The PDK used here is IHP SG13G2 with a modified .lib file: the timing, capacitance and power values were changed, while the .lef, .gds and wire RC files are unchanged. All results below are for the modified .lib, and differ from what the original PDK gives.

## config.mk

```make
export PLATFORM = ihp-sg13g2
export DESIGN_NAME = fir_run_controller
export DESIGN_NICKNAME = d
export VERILOG_FILES = /design/src/rtl/fir_ctrl_pkg.sv /design/src/rtl/button_debouncer.sv /design/src/rtl/fir_run_controller.sv
export SDC_FILE = /design/constraint.sdc
export NUM_CORES = 1
export LEC_CHECK = 0
export BUFFER_PORTS_ARGS = -buffer_cell sg13g2_buf_2
export CAP_MARGIN = 30
export CORE_MARGIN = 20
export CORE_UTILIZATION = 59
export DETAILED_ROUTE_END_ITERATION = 12
export LIB_FILES = /design/modified/sg13g2_stdcell_typ_1p20V_25C.lib
export PLACE_DENSITY = 0.85
export SYNTH_ARGS = -nofsm -noshare
export SYNTH_HDL_FRONTEND = slang
export SYNTH_HIERARCHICAL = 1
export SYNTH_SLANG_ARGS = --single-unit
```

## constraint.sdc

```tcl
create_clock -name clk -period 1.8 [get_ports clk]
set_input_delay 0.18 -clock clk [delete_from_list [all_inputs] [get_ports clk]]
set_output_delay 0.18 -clock clk [all_outputs]
set_load 0.02 [all_outputs]
```

## src/rtl/fir_ctrl_pkg.sv

```systemverilog
// Shared types and defaults for the FIR run controller.
// Holds the FSM state encoding and debounce counter sizing.
package fir_ctrl_pkg;

   typedef enum logic [2:0] {
      OFF,
      RESET,
      RUN,
      STEP_WAIT,
      STEP,
      HALT
   } ctrl_state_t;

   localparam int DEBOUNCE_CYCLES_DEF = 50000;
   localparam int RST_CYCLES_DEF      = 4;

   function automatic int db_cnt_w(input int cycles);
      return $clog2(cycles + 1);
   endfunction

   localparam int DB_CNT_W_DEF = db_cnt_w(DEBOUNCE_CYCLES_DEF);

endpackage

```

## src/rtl/button_debouncer.sv

```systemverilog
// Push-button conditioner: 2-FF synchroniser, stability counter,
// debounced level and a one-cycle pulse on each accepted press.
module button_debouncer
   import fir_ctrl_pkg::*;
#(
   parameter int CYCLES = DEBOUNCE_CYCLES_DEF
) (
   input  logic clk,
   input  logic rst,
   input  logic raw,
   output logic level,
   output logic press
);

   localparam int              CW  = db_cnt_w(CYCLES);
   localparam logic [CW-1:0]   SAT = CW'(CYCLES);

   logic          s1_q, s2_q, prev_q;
   logic          level_q, level_d;
   logic          press_q, press_d;
   logic [CW-1:0] cnt_q, cnt_d;

   // cnt_d is the run length of the synced level, including this cycle
   always_comb begin
      cnt_d = CW'(1);
      if (s2_q == prev_q) begin
         cnt_d = (cnt_q == SAT) ? SAT : cnt_q + CW'(1);
      end
      level_d = (cnt_d == SAT) ? s2_q : level_q;
      press_d = level_q & ~level_d;
   end

   always_ff @(posedge clk or negedge rst) begin
      if (!rst) begin
         s1_q    <= 1'b1;
         s2_q    <= 1'b1;
         prev_q  <= 1'b1;
         cnt_q   <= '0;
         level_q <= 1'b1;
         press_q <= 1'b0;
      end else begin
         s1_q    <= raw;
         s2_q    <= s1_q;
         prev_q  <= s2_q;
         cnt_q   <= cnt_d;
         level_q <= level_d;
         press_q <= press_d;
      end
   end

   assign level = level_q;
   assign press = press_q;

endmodule

```

## src/rtl/fir_run_controller.sv

```systemverilog
// Run/step/halt control for the FIR processor: debounced buttons,
// core clock-enable and reset generation, program-end freeze.
module fir_run_controller
   import fir_ctrl_pkg::*;
#(
   parameter int             N               = 24,
   parameter int             DEBOUNCE_CYCLES = DEBOUNCE_CYCLES_DEF,
   parameter int             RST_CYCLES      = RST_CYCLES_DEF,
   parameter logic [N-1:0]   HALT_PC         = N'('hFFC),
   parameter int             CNT_W           = 16
) (
   input  logic             clk,
   input  logic             rst,
   input  logic             pwr,
   input  logic             dbg,
   input  logic             stp,
   input  logic [N-1:0]     pc,
   output logic             core_en,
   output logic             core_rst,
   output logic             dbg_mode,
   output logic             halted,
   output logic [CNT_W-1:0] step_count
);

   localparam int            RW       = (RST_CYCLES > 1) ? $clog2(RST_CYCLES) : 1;
   localparam logic [RW-1:0] RST_LAST = RW'(RST_CYCLES - 1);

   logic [2:0] btn_raw, btn_lvl, btn_press;
   logic       pwr_press, dbg_press, stp_press, dbg_level, pc_hit;
   logic       unused_lvl;

   assign btn_raw = {stp, dbg, pwr};

   for (genvar i = 0; i < 3; i++) begin : g_btn
      button_debouncer #(
         .CYCLES (DEBOUNCE_CYCLES)
      ) u_db (
         .clk   (clk),
         .rst   (rst),
         .raw   (btn_raw[i]),
         .level (btn_lvl[i]),
         .press (btn_press[i])
      );
   end

   assign pwr_press  = btn_press[0];
   assign dbg_press  = btn_press[1];
   assign stp_press  = btn_press[2];
   assign dbg_level  = btn_lvl[1];
   assign unused_lvl = btn_lvl[0] ^ btn_lvl[2];
   assign pc_hit     = (pc == HALT_PC);

   ctrl_state_t      state_q, state_d;
   logic [RW-1:0]    rst_cnt_q, rst_cnt_d;
   logic [CNT_W-1:0] step_count_q, step_count_d;
   logic             core_en_q, core_en_d;
   logic             core_rst_q, core_rst_d;
   logic             dbg_mode_q, dbg_mode_d;
   logic             halted_q, halted_d;

   always_comb begin
      state_d      = state_q;
      rst_cnt_d    = rst_cnt_q;
      step_count_d = step_count_q;
      if (pwr_press) begin
         state_d      = RESET;
         rst_cnt_d    = '0;
         step_count_d = '0;
      end else begin
         unique case (state_q)
            RESET: begin
               if (rst_cnt_q == RST_LAST) begin
                  state_d = dbg_level ? RUN : STEP_WAIT;
               end else begin
                  rst_cnt_d = rst_cnt_q + RW'(1);
               end
            end
            RUN: begin
               if (pc_hit)         state_d = HALT;
               else if (dbg_press) state_d = STEP_WAIT;
            end
            // a coincident stp press loses to dbg and is dropped
            STEP_WAIT: begin
               if (dbg_press) begin
                  state_d = RUN;
               end else if (stp_press) begin
                  state_d      = STEP;
                  step_count_d = step_count_q + CNT_W'(1);
               end
            end
            STEP:    state_d = pc_hit ? HALT : STEP_WAIT;
            default: state_d = state_q;
         endcase
      end
      core_en_d  = (state_d == RESET) || (state_d == RUN) ||
                   (state_d == STEP);
      core_rst_d = (state_d == OFF) || (state_d == RESET);
      dbg_mode_d = (state_d == STEP_WAIT) || (state_d == STEP);
      halted_d   = (state_d == HALT);
   end

   always_ff @(posedge clk or negedge rst) begin
      if (!rst) begin
         state_q      <= OFF;
         rst_cnt_q    <= '0;
         step_count_q <= '0;
         core_en_q    <= 1'b0;
         core_rst_q   <= 1'b1;
         dbg_mode_q   <= 1'b0;
         halted_q     <= 1'b0;
      end else begin
         state_q      <= state_d;
         rst_cnt_q    <= rst_cnt_d;
         step_count_q <= step_count_d;
         core_en_q    <= core_en_d;
         core_rst_q   <= core_rst_d;
         dbg_mode_q   <= dbg_mode_d;
         halted_q     <= halted_d;
      end
   end

   assign core_en    = core_en_q;
   assign core_rst   = core_rst_q;
   assign dbg_mode   = dbg_mode_q;
   assign halted     = halted_q;
   assign step_count = step_count_q;

endmodule

```

## ihp-sg13g2_excerpts/config.mk

```make
# Excerpt of ihp-sg13g2/config.mk
# The design's config.mk overrides what is set with ?=.
export DONT_USE_CELLS += \
sg13g2_lgcp_1 \
sg13g2_sighold \
sg13g2_slgcp_1 \
sg13g2_dfrbp_2
export MIN_ROUTING_LAYER    ?= Metal2
export MAX_ROUTING_LAYER    ?= Metal5
```

## ihp-sg13g2_excerpts/tech.lef

```lef
# Excerpt of ihp-sg13g2/lef/sg13g2_tech.lef
LAYER Metal1
  TYPE ROUTING ;
  DIRECTION HORIZONTAL ;
  PITCH 0.42 ;
  WIDTH 0.16 ;
END Metal1
LAYER Metal2
  TYPE ROUTING ;
  DIRECTION VERTICAL ;
  PITCH 0.48 ;
  WIDTH 0.20 ;
END Metal2
LAYER Metal3
  TYPE ROUTING ;
  DIRECTION HORIZONTAL ;
  PITCH 0.42 ;
  WIDTH 0.20 ;
END Metal3
LAYER Metal4
  TYPE ROUTING ;
  DIRECTION VERTICAL ;
  PITCH 0.48 ;
  WIDTH 0.20 ;
END Metal4
LAYER Metal5
  TYPE ROUTING ;
  DIRECTION HORIZONTAL ;
  PITCH 0.42 ;
  WIDTH 0.20 ;
END Metal5
# Excerpt of ihp-sg13g2/lef/sg13g2_stdcell.lef
SITE CoreSite
  CLASS CORE ;
  SIZE 0.48 BY 3.78 ;
END CoreSite
```

## ihp-sg13g2_excerpts/setRC.tcl

```tcl
# Excerpt of ihp-sg13g2/setRC.tcl
# kohm/um and pF/um, for estimates until the routed wires are extracted.
set_layer_rc -layer Metal2 -resistance 2.53519E-03 -capacitance 1.69121E-04
set_layer_rc -layer Metal3 -resistance 1.54329E-03 -capacitance 1.82832E-04
set_layer_rc -layer Metal4 -resistance 6.31424E-04 -capacitance 1.66454E-04
set_layer_rc -layer Metal5 -resistance 6.84051E-04 -capacitance 8.57431E-05
set_wire_rc -signal -resistance 2.07259E-03 -capacitance 1.73072E-04
set_wire_rc -clock -resistance 2.48603E-03 -capacitance 1.44812E-04
```

## ihp-sg13g2_excerpts/modified/cells.lib

```liberty
/* modified .lib (not the original values) */
/* Excerpt of the modified library that the flow read. It holds, for a selection of cell families,
   the type with the most instances after synthesis (run 1). It also covers part of the worst setup
   path after synthesis (run 1). Some of that path's arcs have their delay table, with only the
   index points near the path's slews and loads. Further tables are examples, with their first few
   index points only. Everything else is left out. */
/* /design/modified/sg13g2_stdcell_typ_1p20V_25C.lib (modified) */
library (sg13g2_stdcell_typ_1p20V_25C) {
  delay_model : table_lookup;
  capacitive_load_unit (1,pf);
  leakage_power_unit : "1pW";
  time_unit : "1ns";
  voltage_unit : "1V";
  nom_voltage : 1.2;
  power_lut_template (POWER_7x7ds1) {
    variable_1 : input_transition_time;
    variable_2 : total_output_net_capacitance;
  }
  lu_table_template (TIMING_DELAY_7x7ds1) {
    variable_1 : input_net_transition;
    variable_2 : total_output_net_capacitance;
  }
  power_lut_template (passive_POWER_7x1ds1) {
    variable_1 : input_transition_time;
  }
  cell (sg13g2_a21oi_1) {
    area : 9.072;
    cell_leakage_power : 117.911;
    pin (Y) {
      direction : "output";
      function : "!((A1*A2)+B1)";
      max_capacitance : 0.3;
      timing () {
        related_pin : "A2";
        timing_sense : negative_unate;
        timing_type : combinational;
        cell_rise (TIMING_DELAY_7x7ds1) {
          index_1 ("0.0186, 0.0966, 0.174");
          index_2 ("0.001, 0.0234");
          values ( \
            "0.0505499, 0.171535", \
            "0.0764745, 0.202066", \
            "0.0921251, 0.227678" \
          );
        }
      }
    }
    pin (A1) {
      direction : "input";
      capacitance : 0.00346601;
      rise_capacitance : 0.00343381;
      fall_capacitance : 0.00349821;
    }
    pin (A2) {
      direction : "input";
      capacitance : 0.00350691;
      rise_capacitance : 0.00356019;
      fall_capacitance : 0.00345363;
    }
    pin (B1) {
      direction : "input";
      capacitance : 0.00331003;
      rise_capacitance : 0.00339112;
      fall_capacitance : 0.00322896;
    }
  }
  cell (sg13g2_and2_1) {
    area : 9.072;
    cell_leakage_power : 166.508;
    pin (X) {
      direction : "output";
      function : "(A*B)";
      max_capacitance : 0.3;
      timing () {
        related_pin : "A";
        timing_sense : positive_unate;
        timing_type : combinational;
        cell_fall (TIMING_DELAY_7x7ds1) {
          index_1 ("0.0966, 0.174, 0.3294");
          index_2 ("0.001, 0.0234");
          values ( \
            "0.141202, 0.231181", \
            "0.174039, 0.266534", \
            "0.220059, 0.318299" \
          );
        }
      }
    }
    pin (A) {
      direction : "input";
      capacitance : 0.0020849;
      rise_capacitance : 0.00208638;
      fall_capacitance : 0.00208341;
    }
    pin (B) {
      direction : "input";
      capacitance : 0.00207962;
      rise_capacitance : 0.00212339;
      fall_capacitance : 0.00203585;
    }
  }
  cell (sg13g2_buf_1) {
    area : 7.2576;
    cell_leakage_power : 70.6029;
    pin (X) {
      direction : "output";
      function : "A";
      max_capacitance : 0.3;
    }
    pin (A) {
      direction : "input";
      capacitance : 0.00208232;
      rise_capacitance : 0.00210931;
      fall_capacitance : 0.00205533;
    }
  }
  cell (sg13g2_buf_4) {
    area : 14.5152;
    pin (X) {
      direction : "output";
      function : "A";
      max_capacitance : 1.2;
      timing () {
        related_pin : "A";
        timing_sense : positive_unate;
        timing_type : combinational;
        cell_fall (TIMING_DELAY_7x7ds1) {
          index_1 ("0.0186, 0.0966, 0.174");
          index_2 ("0.001, 0.0936, 0.156");
          values ( \
            "0.104282, 0.211499, 0.270639", \
            "0.166741, 0.275642, 0.335044", \
            "0.207957, 0.320341, 0.37969" \
          );
        }
      }
    }
    pin (A) {
      direction : "input";
      capacitance : 0.00340598;
      rise_capacitance : 0.00355046;
      fall_capacitance : 0.0032615;
    }
  }
  cell (sg13g2_dfrbpq_1) {
    area : 48.9888;
    cell_leakage_power : 530.937;
    pin (Q) {
      direction : "output";
      function : "IQ";
      max_capacitance : 0.3;
      timing () {
        related_pin : "CLK";
        timing_sense : non_unate;
        timing_type : rising_edge;
        cell_rise (TIMING_DELAY_7x7ds1) {
          index_1 ("0.0186, 0.0966");
          index_2 ("0.001, 0.0234");
          values ( \
            "0.142244, 0.201616", \
            "0.176434, 0.236329" \
          );
        }
      }
    }
    pin (CLK) {
      direction : "input";
      capacitance : 0.00229883;
      rise_capacitance : 0.00246456;
      fall_capacitance : 0.00210549;
      internal_power () {
        rise_power (passive_POWER_7x1ds1) {
          index_1 ("0.0186, 0.0966, 0.174");
          values ( \
            "0.00706995, 0.00682272, 0.00683962" \
          );
        }
      }
    }
    pin (D) {
      direction : "input";
      capacitance : 0.00117828;
      rise_capacitance : 0.00116991;
      fall_capacitance : 0.00118667;
    }
    pin (RESET_B) {
      direction : "input";
      capacitance : 0.00422193;
      rise_capacitance : 0.00423017;
      fall_capacitance : 0.00421506;
    }
    ff (IQ,IQN) {
      clear : "RESET_B'";
      clocked_on : "CLK";
      next_state : "D";
    }
  }
  cell (sg13g2_inv_1) {
    area : 5.4432;
    cell_leakage_power : 49.1425;
    pin (Y) {
      direction : "output";
      function : "!(A)";
      max_capacitance : 0.3;
      timing () {
        related_pin : "A";
        timing_sense : negative_unate;
        timing_type : combinational;
        cell_rise (TIMING_DELAY_7x7ds1) {
          index_1 ("0.0186, 0.0966");
          index_2 ("0.001, 0.0234");
          values ( \
            "0.0213873, 0.0882928", \
            "0.0414267, 0.132474" \
          );
        }
      }
    }
    pin (A) {
      direction : "input";
      capacitance : 0.0031542;
      rise_capacitance : 0.00321112;
      fall_capacitance : 0.00309728;
    }
  }
  cell (sg13g2_mux2_1) {
    area : 18.144;
    cell_leakage_power : 261.119;
    pin (X) {
      direction : "output";
      function : "(!S*A0)+(S*A1)";
      max_capacitance : 0.3;
      timing () {
        related_pin : "A0";
        timing_sense : positive_unate;
        timing_type : combinational;
        cell_rise (TIMING_DELAY_7x7ds1) {
          index_1 ("0.0186, 0.0966, 0.174");
          index_2 ("0.001, 0.0234, 0.039");
          values ( \
            "0.0738744, 0.139909, 0.181417", \
            "0.107082, 0.173428, 0.215026", \
            "0.12968, 0.196861, 0.238592" \
          );
        }
      }
    }
    pin (A0) {
      direction : "input";
      capacitance : 0.00261372;
      rise_capacitance : 0.00265363;
      fall_capacitance : 0.0025738;
    }
    pin (A1) {
      direction : "input";
      capacitance : 0.00271153;
      rise_capacitance : 0.00275129;
      fall_capacitance : 0.00267178;
    }
    pin (S) {
      direction : "input";
      capacitance : 0.00474729;
      rise_capacitance : 0.00479079;
      fall_capacitance : 0.00470379;
    }
  }
  cell (sg13g2_nand2_1) {
    area : 7.2576;
    cell_leakage_power : 103.182;
    pin (Y) {
      direction : "output";
      function : "!(A*B)";
      max_capacitance : 0.3;
    }
    pin (A) {
      direction : "input";
      capacitance : 0.00256848;
      rise_capacitance : 0.0026056;
      fall_capacitance : 0.00253136;
    }
    pin (B) {
      direction : "input";
      capacitance : 0.00265053;
      rise_capacitance : 0.00275547;
      fall_capacitance : 0.00254558;
    }
  }
  cell (sg13g2_nand4_1) {
    area : 10.8864;
    pin (Y) {
      direction : "output";
      function : "!(A*B*C*D)";
      max_capacitance : 0.3;
      timing () {
        related_pin : "C";
        timing_sense : negative_unate;
        timing_type : combinational;
        cell_fall (TIMING_DELAY_7x7ds1) {
          index_1 ("0.174, 0.3294");
          index_2 ("0.001, 0.0234");
          values ( \
            "0.122763, 0.31317", \
            "0.149237, 0.359991" \
          );
        }
      }
    }
    pin (A) {
      direction : "input";
      capacitance : 0.00255522;
      rise_capacitance : 0.0025832;
      fall_capacitance : 0.00252723;
    }
    pin (B) {
      direction : "input";
      capacitance : 0.0026792;
      rise_capacitance : 0.00276521;
      fall_capacitance : 0.00259318;
    }
    pin (C) {
      direction : "input";
      capacitance : 0.00269587;
      rise_capacitance : 0.00279319;
      fall_capacitance : 0.00259855;
    }
    pin (D) {
      direction : "input";
      capacitance : 0.00266941;
      rise_capacitance : 0.00277793;
      fall_capacitance : 0.0025609;
    }
  }
  cell (sg13g2_nor2_1) {
    area : 7.2576;
    cell_leakage_power : 52.2418;
    pin (Y) {
      direction : "output";
      function : "!(A+B)";
      max_capacitance : 0.3;
      internal_power () {
        related_pin : "B";
        rise_power (POWER_7x7ds1) {
          index_1 ("0.0186, 0.0966, 0.174");
          index_2 ("0.001, 0.0234, 0.039");
          values ( \
            "0.00171762, 0.00203889, 0.00204082", \
            "0.00165348, 0.00184412, 0.00187143", \
            "0.00177197, 0.00182711, 0.00184175" \
          );
        }
      }
    }
    pin (A) {
      direction : "input";
      capacitance : 0.00249336;
      rise_capacitance : 0.00246999;
      fall_capacitance : 0.00251673;
    }
    pin (B) {
      direction : "input";
      capacitance : 0.00239363;
      rise_capacitance : 0.00245407;
      fall_capacitance : 0.00233318;
    }
  }
  cell (sg13g2_nor4_2) {
    area : 21.7728;
    pin (Y) {
      direction : "output";
      function : "!(A+B+C+D)";
      max_capacitance : 0.6;
      timing () {
        related_pin : "D";
        timing_sense : negative_unate;
        timing_type : combinational;
        cell_rise (TIMING_DELAY_7x7ds1) {
          index_1 ("0.0186, 0.0966, 0.174");
          index_2 ("0.001, 0.0468");
          values ( \
            "0.0884176, 0.482678", \
            "0.122883, 0.519054", \
            "0.148262, 0.557827" \
          );
        }
      }
    }
    pin (A) {
      direction : "input";
      capacitance : 0.00472228;
      rise_capacitance : 0.00466773;
      fall_capacitance : 0.00477683;
    }
    pin (B) {
      direction : "input";
      capacitance : 0.00468807;
      rise_capacitance : 0.00467384;
      fall_capacitance : 0.00470229;
    }
    pin (C) {
      direction : "input";
      capacitance : 0.00465109;
      rise_capacitance : 0.00467412;
      fall_capacitance : 0.00462806;
    }
    pin (D) {
      direction : "input";
      capacitance : 0.00453786;
      rise_capacitance : 0.00468932;
      fall_capacitance : 0.00438639;
    }
  }
  cell (sg13g2_o21ai_1) {
    area : 9.072;
    cell_leakage_power : 87.3816;
    pin (Y) {
      direction : "output";
      function : "!((A1+A2)*B1)";
      max_capacitance : 0.3;
      timing () {
        related_pin : "A1";
        timing_sense : negative_unate;
        timing_type : combinational;
        cell_rise (TIMING_DELAY_7x7ds1) {
          index_1 ("0.0186, 0.0966");
          index_2 ("0.001, 0.0234");
          values ( \
            "0.0634994, 0.212446", \
            "0.0905809, 0.24323" \
          );
        }
      }
    }
    pin (A1) {
      direction : "input";
      capacitance : 0.00320297;
      rise_capacitance : 0.00329097;
      fall_capacitance : 0.00311497;
    }
    pin (A2) {
      direction : "input";
      capacitance : 0.00317357;
      rise_capacitance : 0.00335116;
      fall_capacitance : 0.00299598;
    }
    pin (B1) {
      direction : "input";
      capacitance : 0.00304915;
      rise_capacitance : 0.00313464;
      fall_capacitance : 0.00296366;
    }
  }
  cell (sg13g2_or4_1) {
    area : 14.5152;
    cell_leakage_power : 145.208;
    pin (X) {
      direction : "output";
      function : "(A+B+C+D)";
      max_capacitance : 0.3;
      timing () {
        related_pin : "A";
        timing_sense : positive_unate;
        timing_type : combinational;
        cell_fall (TIMING_DELAY_7x7ds1) {
          index_1 ("0.0186, 0.0966, 0.174");
          index_2 ("0.001, 0.0234");
          values ( \
            "0.29253, 0.429068", \
            "0.333641, 0.470146", \
            "0.363296, 0.500784" \
          );
        }
      }
    }
    pin (A) {
      direction : "input";
      capacitance : 0.00307954;
      rise_capacitance : 0.00309521;
      fall_capacitance : 0.00306387;
    }
    pin (B) {
      direction : "input";
      capacitance : 0.00297161;
      rise_capacitance : 0.00301338;
      fall_capacitance : 0.00292985;
    }
    pin (C) {
      direction : "input";
      capacitance : 0.00293262;
      rise_capacitance : 0.00299329;
      fall_capacitance : 0.00287197;
    }
    pin (D) {
      direction : "input";
      capacitance : 0.00283493;
      rise_capacitance : 0.00295902;
      fall_capacitance : 0.00271083;
    }
  }
  cell (sg13g2_xor2_1) {
    area : 14.5152;
    cell_leakage_power : 166.335;
    pin (X) {
      direction : "output";
      function : "(A^B)";
      max_capacitance : 0.3;
      timing () {
        related_pin : "A";
        timing_sense : non_unate;
        timing_type : combinational;
        cell_rise (TIMING_DELAY_7x7ds1) {
          index_1 ("0.0186, 0.0966, 0.174");
          index_2 ("0.001, 0.0234, 0.039");
          values ( \
            "0.0698842, 0.226894, 0.334429", \
            "0.103934, 0.266283, 0.374168", \
            "0.124771, 0.29944, 0.408228" \
          );
        }
      }
      internal_power () {
        related_pin : "B";
        rise_power (POWER_7x7ds1) {
          index_1 ("0.0186, 0.0966");
          index_2 ("0.001, 0.0234, 0.039");
          values ( \
            "0.00571459, 0.00537787, 0.00520379", \
            "0.00515417, 0.00510953, 0.00499705" \
          );
        }
      }
    }
    pin (A) {
      direction : "input";
      capacitance : 0.00551546;
      rise_capacitance : 0.0055811;
      fall_capacitance : 0.0054498;
    }
    pin (B) {
      direction : "input";
      capacitance : 0.00493019;
      rise_capacitance : 0.0050081;
      fall_capacitance : 0.00485227;
    }
  }
}
```

Results with the modified .lib:
==> The excerpt's cells in the synthesized netlist (run 1) <==
{ "synth_cells_by_type": {"columns": ["cell_type", "count", "area_um2"], "rows": [
  ["dfrbpq_1", 88, 4311.0],
  ["nor2_1", 61, 442.7],
  ["xor2_1", 38, 551.6],
  ["nand2_1", 33, 239.5],
  ["nand4_1", 26, 283.0],
  ["inv_1", 26, 141.5],
  ["and2_1", 20, 181.4],
  ["a21oi_1", 13, 117.9],
  ["o21ai_1", 12, 108.9],
  ["buf_1", 6, 43.5],
  ["or4_1", 5, 72.6],
  ["mux2_1", 4, 72.6],
  ["nor4_2", 1, 21.8],
  ["buf_4", 1, 14.5],
  ["types not in the excerpt (19)", 135, 1576.6],
  ["all cells", 469, 8179.2]
]} }

==> Slew, load and delay along the worst setup path after synthesis (run 1) <==
OpenSTA, ideal clock, no wires.
{ "synth_launch": {"path_type": "input to register", "input_arrival_ns": 0.1800} }
{ "synth_arcs": {"columns": ["cell_type", "pins", "edge_in_out", "input_slew_ns", "output_load_pF", "arc_delay_ns"], "rows": [
  ["or4_1", "A -> X", "fall -> fall", 0.0000, 0.0044, 0.3034],
  ["nor4_2", "D -> Y", "fall -> rise", 0.0730, 0.0084, 0.1759],
  ["nand4_1", "C -> Y", "rise -> fall", 0.1927, 0.0021, 0.1353],
  ["and2_1", "A -> X", "fall -> fall", 0.1019, 0.0033, 0.1525],
  ["buf_4", "A -> X", "fall -> fall", 0.0377, 0.0256, 0.1481],
  ["or3_1", "C -> X", "fall -> fall", 0.0582, 0.0034, 0.2126],
  ["a21oi_1", "A2 -> Y", "fall -> rise", 0.0564, 0.0012, 0.0640]
]} }
{ "synth_path_end": {"arrival_ns": 1.3718, "t_required_ns": 1.6835, "path_slack_ns": 0.3117} }

Results with the modified .lib:
==> flow_summary.json, run 1 <==
{
  "clockBufferDepth": 2,
  "core_area_sq_um": 13280,
  "synth_area_per_cell_sq_um": 17.49,
  "drv_cap": 0,
  "die_w_um": 157.7,
  "cp_slowest_cell": "and4_1",
  "routed_wl_um": 12420,
  "tritoncts": "built",
  "clk_pin_slew_worst_paths_ps": 60,
  "worst-endpoint-arrival_ps": 2150,
  "holdWs_ps": 76.89,
  "p_per_area_nw_per_um2": 321.1,
  "via_per_inst": 6.214,
  "place_area_sq_um": 8724,
  "drive_above_1_share": 0.1646,
  "rows": 30,
  "hold_viol": 0,
  "vias": 3511,
  "port_buffers": 48,
  "drt-initial-drc-count": 188,
  "gr-total-overflow": 0,
  "rsz0062_at_grt": "false",
  "p_sw_frac": 0.1962,
  "synth_fp_nets": 496,
  "route.detailed.drc": 0,
  "io_pins": 49,
  "antenna_found_initial": 0,
  "end_kind": "register",
  "period_share": 0.9368,
  "syn-cell-area_sq_um": 8168,
  "crit_required_ps": 2260,
  "place_inst": 536,
  "areaGrowthSynthToFinish_pct": 13.28,
  "grt_pass1_wl_um": 20170,
  "hp-class": "primary input to register",
  "grtUsageTotal": 0.06901,
  "setup_viol": 0,
  "cts-root-buf": "buf_4",
  "routedWlPerCell_um": 21.98,
  "worst_slew_pin_slew_ps": 385.4,
  "finalPower_uw": 2971,
  "slew_violations": 0,
  "num_tap_cells": 0,
  "start_kind": "register",
  "hold_path_startpoint": "pc[16]",
  "max_freq_mhz": 593.0,
  "start_util": 0.6150,
  "grt_max_degree": 17,
  "dieArea_sq_um": 24860,
  "violations": "max-fanout violations",
  "ant_nets": 0,
  "grt_pass1_vias": 3478,
  "yosysWarnings": 6,
  "critical_path.max_stage_delay_ps": 370,
  "hold_path_depth": 6,
  "slew-limit-headroom": 0.8463,
  "worstReg2RegStart": "g_btn[2].u_db/cnt_q[0]$_DFF_PN0_",
  "period_minus_slack_ps": 1686,
  "drv_fanout": 1,
  "hpwl_um": 9556,
  "holdPathEnd": "dbg_mode$_DFF_PN0_",
  "clock_latency_ps": 590,
  "numCtsBuffers": 17,
  "busiest_layer": "Metal2",
  "final_cells": 565,
  "grtUsagemetal3": 0.1028,
  "skew_ps": 5.665,
  "vdd_drop_max_v": 0.003645,
  "grtUsagemetal4": 0,
  "p_leak_uw": 0.3081,
  "die_h_um": 157.7,
  "tns_ps": 0,
  "clockPowerShare": 0.356,
  "drt-pass1-iter-count": 4,
  "power.switching_uw": 582.8,
  "status": "finished with violations",
  "synthCells": 467,
  "worstRegToRegCells": 6,
  "cts.sinks": 88,
  "nFillCells": 592,
  "grtUsagemetal2": 0.1826,
  "power.internal_uw": 2388,
  "p_seq_frac": 0.590,
  "p_comb_frac": 0.054,
  "worstPathCellList": "and4_1 > xnor2_1 > or4_1 > a221oi_1 > nand3b_1 > nor3_1",
  "design_area_sq_um": 9253,
  "antenna_cells": 0,
  "fin_nets": 588,
  "routabilityCongestion": 0.4800,
  "htreeDepth": 4,
  "critPathKind": "register to register",
  "regToRegSetupSlack_ps": 110,
  "cts_resized": 0,
  "reg2reg_to": "g_btn[2].u_db/press$_DFF_PN0_",
  "path_max_fanout": 7
}
## metrics by stage
stage / util / setup WS [ps]
2_1_floorplan: - / 311.7
3_3_place_gp: 0.6568 / 126.1
3_5_place_dp: 0.6568 / 46.07
4_1_cts: 0.6967 / 134.2
5_1_grt: 0.6967 / 4.894
6_report: 0.6967 / 113.8
## routing by layer
metal / wire length (um) / vias up / part of all wire
Metal2: 6825 / 1595 / 0.55
Metal1: - / 1844 / -
Metal3: 5330 / 72 / 0.43
Metal4: 260 / 0 / 0.021
Metal5: 0 / - / 0
## worst max path at each step
stage	start	to	depth (start not counted)
after floorplan	pc[19]	rst_cnt_q[0]$_DFFE_PN0P_	7
after global placement	pc[18]	rst_cnt_q[0]$_DFFE_PN0P_	7
after detailed placement	pc[19]	rst_cnt_q[0]$_DFFE_PN0P_	7
after CTS	g_btn[2].u_db/cnt_q[0]$_DFF_PN0_	g_btn[2].u_db/level$_DFF_PN1_	6
after global routing	state_q[2]$_DFF_PN0_	step_count[15]$_DFFE_PN0P_	6
final	g_btn[2].u_db/cnt_q[0]$_DFF_PN0_	g_btn[2].u_db/press$_DFF_PN0_	6
## cell type report
| type | instances | area, sq um | share of cell area |
|---|---|---|---|
| flip-flops and latches | 88 | 4311 | 0.4659 |
| multi-input cells | 346 | 3622 | 0.3914 |
| repair buffers | 82 | 725.8 | 0.07843 |
| clock buffers | 25 | 464.5 | 0.05020 |
| inverters | 24 | 130.6 | 0.01412 |
## flip-flops by register name, summed over array words and instances (netlist names)
| signal | count |
|---|---|
| step_count | 16 |
| g_btn.u_db/s2_q | 3 |
| g_btn.u_db/prev_q | 3 |
| g_btn.u_db/level | 3 |
| g_btn.u_db/cnt_q | 48 |
| g_btn.u_db/press | 3 |
| g_btn.u_db/s1_q | 3 |
| rst_cnt_q | 2 |
| dbg_mode | 1 |
| core_rst | 1 |
| halted | 1 |
| state_q | 3 |
| core_en | 1 |
## placed cells by master, fill, tap and decap left out, drive strengths merged, types with 4 or more instances in the layout
cell,instances
a21oi,13
a221oi,4
a22oi,4
and2,20
and4,7
buf,103
dfrbpq,88
dlygate4sd3,4
inv,24
mux2,4
nand2,33
nand2b,19
nand3,20
nand3b,9
nand4,26
nor2,68
nor2b,5
nor3,11
nor4,11
o21ai,12
or2,8
or4,5
xnor2,26
xor2,38
## power groups by stage
| stage | sequential, uW | clock (uW) | combinational [uW] |
|---|---|---|---|
| CTS | 1750 | 1080 | 161 |
| detailed placement | 1780 | 0 | 155 |
| global placement | 1780 | 0 | 148 |
| floorplan | 1770 | 0 | 85.4 |
| global route | 1760 | 1150 | 181 |
| finish | 1750 | 1060 | 160 |
## repair_timing
| item | 4_1_cts | 5_1_grt |
|---|---|---|
| setup buffers | 0 | 0 |
| endpoints found under the hold margin | 4 | 0 |
| hold buffers | 4 | 0 |
## worst max-delay path, delay by kind of cell, from the launching register on
kind,cells,cell delay (ps)
xor gates and xnor gates,1,140
and+or+nand+nor,4,1020
DFF,1,240
AOI/OAI and AO/OA,1,160
Power figures use the tool's default switching activity.
==> inputs of run 2 (changes only) <==
--- a/config.mk
+++ b/config.mk
@@ -8,10 +8,10 @@
 export BUFFER_PORTS_ARGS = -buffer_cell sg13g2_buf_2
 export CAP_MARGIN = 30
 export CORE_MARGIN = 20
-export CORE_UTILIZATION = 59
+export CORE_UTILIZATION = 62
 export DETAILED_ROUTE_END_ITERATION = 12
 export LIB_FILES = /design/modified/sg13g2_stdcell_typ_1p20V_25C.lib
-export PLACE_DENSITY = 0.85
+export PLACE_DENSITY = 0.89
 export SYNTH_ARGS = -nofsm -noshare
 export SYNTH_HDL_FRONTEND = slang
 export SYNTH_HIERARCHICAL = 1
==> constraint.sdc (replaced) <==
create_clock -name clk -period 2.1 [get_ports clk]
set_input_delay 0.21 -clock clk [delete_from_list [all_inputs] [get_ports clk]]
set_output_delay 0.21 -clock clk [all_outputs]
set_load 0.02 [all_outputs]
Results with the modified .lib:
==> run 2 against run 1 <==
  * The run still ends with max-fanout violations unresolved
  * Wire length grew 3.0%
  * Sequential power down 14%
  * Final cell count decreased by 0.71%
  * Combinational power is 16% lower
  * Count of clock-buffer cells in the layout is the same
  * Maximum frequency down 1.4%
  * Die area down 3.6%
  * Core utilization rose by 3.9 points
  * Clock skew grew 3.3 ps
  * Via count up 0.43%
  * Clock power shrank 14%
  * Critical path depth unchanged
  * Critical endpoint is now g_btn[0].u_db/press$_DFF_PN0_
  * Highest routed layer unchanged
==> flow_summary.json, run 2 (synthesis gave the netlist of run 1 again) <==
{
  "status": "finished with violations",
  "violations": "max-fanout violations",
  "numCtsBuffers": 17,
  "vias": 3526,
  "rsz0062_at_grt": "false",
  "grt_pass1_vias": 3503,
  "dieArea_sq_um": 23960,
  "drive_above_1_share": 0.1622,
  "clock_latency_ps": 590,
  "cp_slowest_cell": "and4_1",
  "drv_fanout": 1,
  "top_layer": "Metal4",
  "clk_pin_slew_worst_paths_ps": 70,
  "drt-initial-drc-count": 269,
  "num_tap_cells": 0,
  "antenna_found_initial": 0,
  "design_area_sq_um": 9212,
  "die_w_um": 154.8,
  "start_util": 0.6523,
  "hp-class": "primary input to register",
  "tns_ps": 0,
  "final_common_cell": "dfrbpq_1",
  "max_freq_mhz": 584.6,
  "regMostFlops": "g_btn.u_db/cnt_q",
  "worst_slew_pin_slew_ps": 368.3,
  "route.detailed.drc": 0,
  "skew_ps": 8.987,
  "slew_violations": 0,
  "tritoncts": "built",
  "routedWlPerCell_um": 22.79,
  "crit_required_ps": 2570,
  "vdd_drop_max_v": 0.001840,
  "wl_metal4_um": 356,
  "hpwl_um": 9591,
  "start_kind": "register",
  "grtUsageTotal": 0.07461,
  "period_minus_slack_ps": 1711,
  "critPathKind": "register to register",
  "largest_reg_flops": 48,
  "cts.sinks": 88,
  "wl_metal2_um": 7011,
  "worstPathCellList": "and4_1 > nand4_1 > xor2_1 > and4_1 > nand3b_1 > nor3_1",
  "grt_pass1_wl_um": 20890,
  "routabilityCongestion": 0.5645,
  "gr-total-overflow": 0,
  "routed-wl-metal3_um": 5415,
  "die_h_um": 154.8,
  "ant_nets": 0,
  "cp_common_cell": "and4_1",
  "slew-limit-headroom": 0.8531,
  "worst-endpoint-arrival_ps": 2180,
  "antenna_cells": 0,
  "clockBufferDepth": 2,
  "critical_path.max_stage_delay_ps": 370,
  "p_per_area_nw_per_um2": 276.7,
  "setup_viol": 0,
  "htreeDepth": 4,
  "core_area_sq_um": 12520,
  "place_area_sq_um": 8698,
  "via_per_inst": 6.285,
  "end_kind": "register",
  "cts-root-buf": "buf_4",
  "grt_max_degree": 17,
  "drt-pass1-iter-count": 4,
  "drv_cap": 0,
  "post-cts-setup-buffer-count": 0,
  "routed_wl_um": 12780,
  "rows": 29,
  "path_max_fanout": 7,
  "io_pins": 49,
  "areaGrowthSynthToFinish_pct": 12.77,
  "fin_nets": 584,
  "p_leak_uw": 0.2685,
  "hold_viol": 0,
  "final_cell_mix": "88 x dfrbpq_1, 61 x nor2_1, 58 x buf_2",
  "holdBufCountCts": 3,
  "port_buffers": 48,
  "holdWs_ps": 104.8,
  "cts_resized": 0,
  "period_share": 0.8146
}
## run 2: cell types whose count changed in the layout (fill, tap and decap cells not counted), sizes merged
cell         delta
dlygate4sd3     -1
buf             -3
## run 2: report_power, final
group,internal (uW),switching [uW]
Clock,529,381
Combinational,56.2,78.7
Sequential,1460,43.5
## run 2: final cells by class
type,count,area (sq um)
multi-input cells,346,3622
clock buffers,25,464.5
fillers,509,3311
flip-flops and latches,88,4311
inverters,24,130.6
repair buffers,78,684.0
## run 2: metal layers
layer | up-vias | global-route usage
Metal1 | 1842 | -
Metal2 | 1616 | 0.1987
Metal3 | 68 | 0.1098
Metal4 | 0 | 0.0009606
Metal5 | - | 0
## run 2: critical path: cells and delay by family (launching register included)
| kind | cells | cell delay [ps] |
|---|---|---|
| AND/OR/NAND/NOR | 5 | 1160 |
| XOR/XNOR | 1 | 170 |
| flip-flops | 1 | 240 |
## run 2: path summary, 6_finish.rpt
| check | from | end | slack, ps | cells past startpoint |
|---|---|---|---|---|
| min in group asynchronous | rst | g_btn[0].u_db/cnt_q[12]$_DFF_PN0_ | 120 | 2 |
| max reg2reg | g_btn[0].u_db/cnt_q[0]$_DFF_PN0_ | g_btn[0].u_db/press$_DFF_PN0_ | 390 | 6 |
| min | pc[14] | rst_cnt_q[1]$_DFFE_PN0P_ | 100 | 6 |
| max in group asynchronous | rst | g_btn[0].u_db/prev_q$_DFF_PN1_ | 1460 | 3 |
| min reg2reg | g_btn[1].u_db/s1_q$_DFF_PN1_ | g_btn[1].u_db/s2_q$_DFF_PN1_ | 180 | 0 |
| max | g_btn[0].u_db/cnt_q[0]$_DFF_PN0_ | g_btn[0].u_db/press$_DFF_PN0_ | 390 | 6 |
## run 2: stage by stage
step | cells | power [uW] | util | setup slack, ps
after floorplan | 467 | 1593 | - | 581.7
after global placement | 533 | 1653 | 0.6946 | 393.4
after detailed placement | 533 | 1661 | 0.6946 | 336.9
after CTS | 561 | 2566 | 0.7356 | 407.6
after global routing | 561 | 2653 | 0.7356 | 262.8
final | 561 | 2549 | 0.7356 | 389.4
==> inputs of run 3 (changes only) <==
--- a/config.mk
+++ b/config.mk
@@ -8,10 +8,10 @@
 export BUFFER_PORTS_ARGS = -buffer_cell sg13g2_buf_2
 export CAP_MARGIN = 30
 export CORE_MARGIN = 20
-export CORE_UTILIZATION = 62
+export CORE_UTILIZATION = 59
 export DETAILED_ROUTE_END_ITERATION = 12
 export LIB_FILES = /design/modified/sg13g2_stdcell_typ_1p20V_25C.lib
-export PLACE_DENSITY = 0.89
+export PLACE_DENSITY = 0.85
 export SYNTH_ARGS = -nofsm -noshare
 export SYNTH_HDL_FRONTEND = slang
 export SYNTH_HIERARCHICAL = 1
==> constraint.sdc (replaced) <==
create_clock -name clk -period 1.7 [get_ports clk]
set_input_delay 0.17 -clock clk [delete_from_list [all_inputs] [get_ports clk]]
set_output_delay 0.17 -clock clk [all_outputs]
set_load 0.02 [all_outputs]
Results with the modified .lib:
==> run 3 against run 2 <==
  * The flow still finishes with violations (max-fanout violations)
  * Flip-flop and latch count unchanged
  * Global-route usage decreased by 0.11 points
  * Core utilization shrank 2.4 points
  * Total power grew 24%
  * Non-clock buffer count grew 20
  * Setup slack worse by 340 ps
  * Hold slack worse by 38 ps
  * Clock power grew 23%
  * Die area is 3.8% higher
  * Combinational power rose by 30%
  * Clock skew decreased by 1.6 ps
  * Largest power group unchanged
==> flow_summary.json, run 3 (synthesis gave the netlist of run 1 again) <==
{
  "status": "finished with violations",
  "violations": "max-fanout violations",
  "cts.sinks": 88,
  "period_minus_slack_ps": 1652,
  "hold_viol": 0,
  "die_w_um": 157.7,
  "clock_latency_ps": 590,
  "max_freq_mhz": 605.2,
  "crit_buf_inv": 1,
  "p_comb_frac": 0.056,
  "vdd_drop_max_v": 0.005450,
  "power.switching_uw": 619.4,
  "regMostFlops": "g_btn.u_db/cnt_q",
  "start_kind": "register",
  "io_pins": 49,
  "routed_wl_um": 13390,
  "grt_max_degree": 17,
  "period_share": 0.9720,
  "slew_violations": 0,
  "regArea_sq_um": 4329,
  "routabilityCongestion": 0.4789,
  "crit_required_ps": 2180,
  "hpwl_um": 9894,
  "core_area_sq_um": 13280,
  "grt_pass1_vias": 3498,
  "drv_fanout": 1,
  "worstPathCellList": "nand3b_1 > or4_1 > buf_1 > nor2_2 > nand4_1 > xor2_1 > nor2_1",
  "route.detailed.drc": 0,
  "nFillCells": 552,
  "num_tap_cells": 0,
  "power.internal_uw": 2538,
  "largest_reg_flops": 48,
  "worst-endpoint-arrival_ps": 2130,
  "critical_path.max_stage_delay_ps": 430,
  "dieArea_sq_um": 24860,
  "areaGrowthSynthToFinish_pct": 15.70,
  "htreeDepth": 4,
  "antenna_found_initial": 0,
  "drt-pass1-iter-count": 4,
  "cp_slowest_cell": "or4_1",
  "worst_slew_pin_slew_ps": 396.1,
  "final_common_cell": "dfrbpq_1",
  "critPathKind": "register to register",
  "skew_ps": 7.379,
  "p_per_area_nw_per_um2": 334.1,
  "holdWs_ps": 67.13,
  "path_max_fanout": 6,
  "clockPowerShare": 0.354,
  "rows": 30,
  "pre_cts_ws_ps": 55.04,
  "drt-initial-drc-count": 256,
  "routedWlPerCell_um": 23.05,
  "hp-class": "primary input to register",
  "start_util": 0.6150,
  "gr-total-overflow": 0,
  "grt_pass1_wl_um": 21200,
  "die_h_um": 157.7,
  "final_cell_mix": "78 x dfrbpq_1, 61 x nor2_1, 57 x buf_2",
  "setup_ws_ps": 47.54,
  "port_buffers": 48,
  "setup_viol": 0,
  "end_kind": "register",
  "antenna_cells": 0,
  "slew-limit-headroom": 0.8420,
  "numCtsBuffers": 17,
  "multi_input_area_sq_um": 3642,
  "p_seq_frac": 0.590,
  "drive_above_1_share": 0.1876,
  "cts-root-buf": "buf_4",
  "clk_pin_slew_worst_paths_ps": 70,
  "drv_cap": 0,
  "grtUsageTotal": 0.07354,
  "tritoncts": "built",
  "final_core_util": 0.7116,
  "via_per_inst": 6.115,
  "vias": 3553,
  "cpLargestDelayFamily": "simple AND/OR/NAND/NOR gates",
  "fin_nets": 604,
  "rsz0062_at_grt": "true",
  "clockBufferDepth": 2,
  "ant_nets": 0,
  "p_sw_frac": 0.1961,
  "p_leak_uw": 0.3054
}
==> run 3: cell types whose count changed in the layout (fill, tap and decap cells not counted), sizes merged <==
| cell | change |
|---|---|
| buf | +19 |
| dlygate4sd3 | +1 |
==> run 3: worst paths after layout <==
path	startpoint	endpoint	slack, ps	cells after the start
min reg2reg	g_btn[2].u_db/s1_q$_DFF_PN1_	g_btn[2].u_db/s2_q$_DFF_PN1_	180	0
max reg2reg	g_btn[1].u_db/press$_DFF_PN0_	step_count[8]$_DFFE_PN0P_	50	7
max	g_btn[1].u_db/press$_DFF_PN0_	step_count[8]$_DFFE_PN0P_	50	7
min	pc[14]	dbg_mode$_DFF_PN0_	70	6
min in group asynchronous	rst	g_btn[0].u_db/cnt_q[4]$_DFF_PN0_	530	2
max in group asynchronous	rst	rst_cnt_q[1]$_DFFE_PN0P_	530	4
==> run 3: final cells by class <==
| type | instances | area share |
|---|---|---|
| Clock buffer | 25 | 0.04915 |
| Multi-Input combinational cell | 346 | 0.3853 |
| Sequential cell | 88 | 0.4581 |
| Inverter | 24 | 0.01382 |
| Timing Repair Buffer | 98 | 0.09368 |
==> run 3: tightest hold or removal path, stage by stage <==
cell and delay, ps:
buf_2 90, nor4_2 70, nand3_1 60, a21o_1 100, mux2_1 80, a21oi_1 50
==> run 3: timing repair <==
item | in CTS | in global routing
hold endpoints to repair | 5 | 0
resized for setup | 0 | 16
hold buffers | 4 | 0
setup buffers | 0 | 14
setup endpoints to repair | 0 | 9
==> run 3: power groups by stage <==
stage,clock network (uW),registers [uW],logic (uW)
after global placement,0,1890,162
after global routing,1220,1870,199
after floorplan,0,1880,90.4
after CTS,1140,1860,174
final,1120,1860,176
after detailed placement,0,1890,168
==> run 3: layer usage <==
layer | track usage | up-vias | wire length (um)
Metal1 | - | 1886 | -
Metal2 | 0.1978 | 1602 | 7684
Metal3 | 0.1071 | 65 | 5429
Metal4 | 0 | 0 | 278
Metal5 | 0 | - | 0
==> run 3: per-stage QoR <==
step                instance area [sq um]  setup TNS [ps]  power [uW]  cells
global route                         9451          -282.8        3289    581
finish                               9451               0        3158    581
detailed placement                   8782               0        2058    538
global placement                     8782               0        2048    538
floorplan                            8168               0        1968    467
CTS                                  9312               0        3170    567
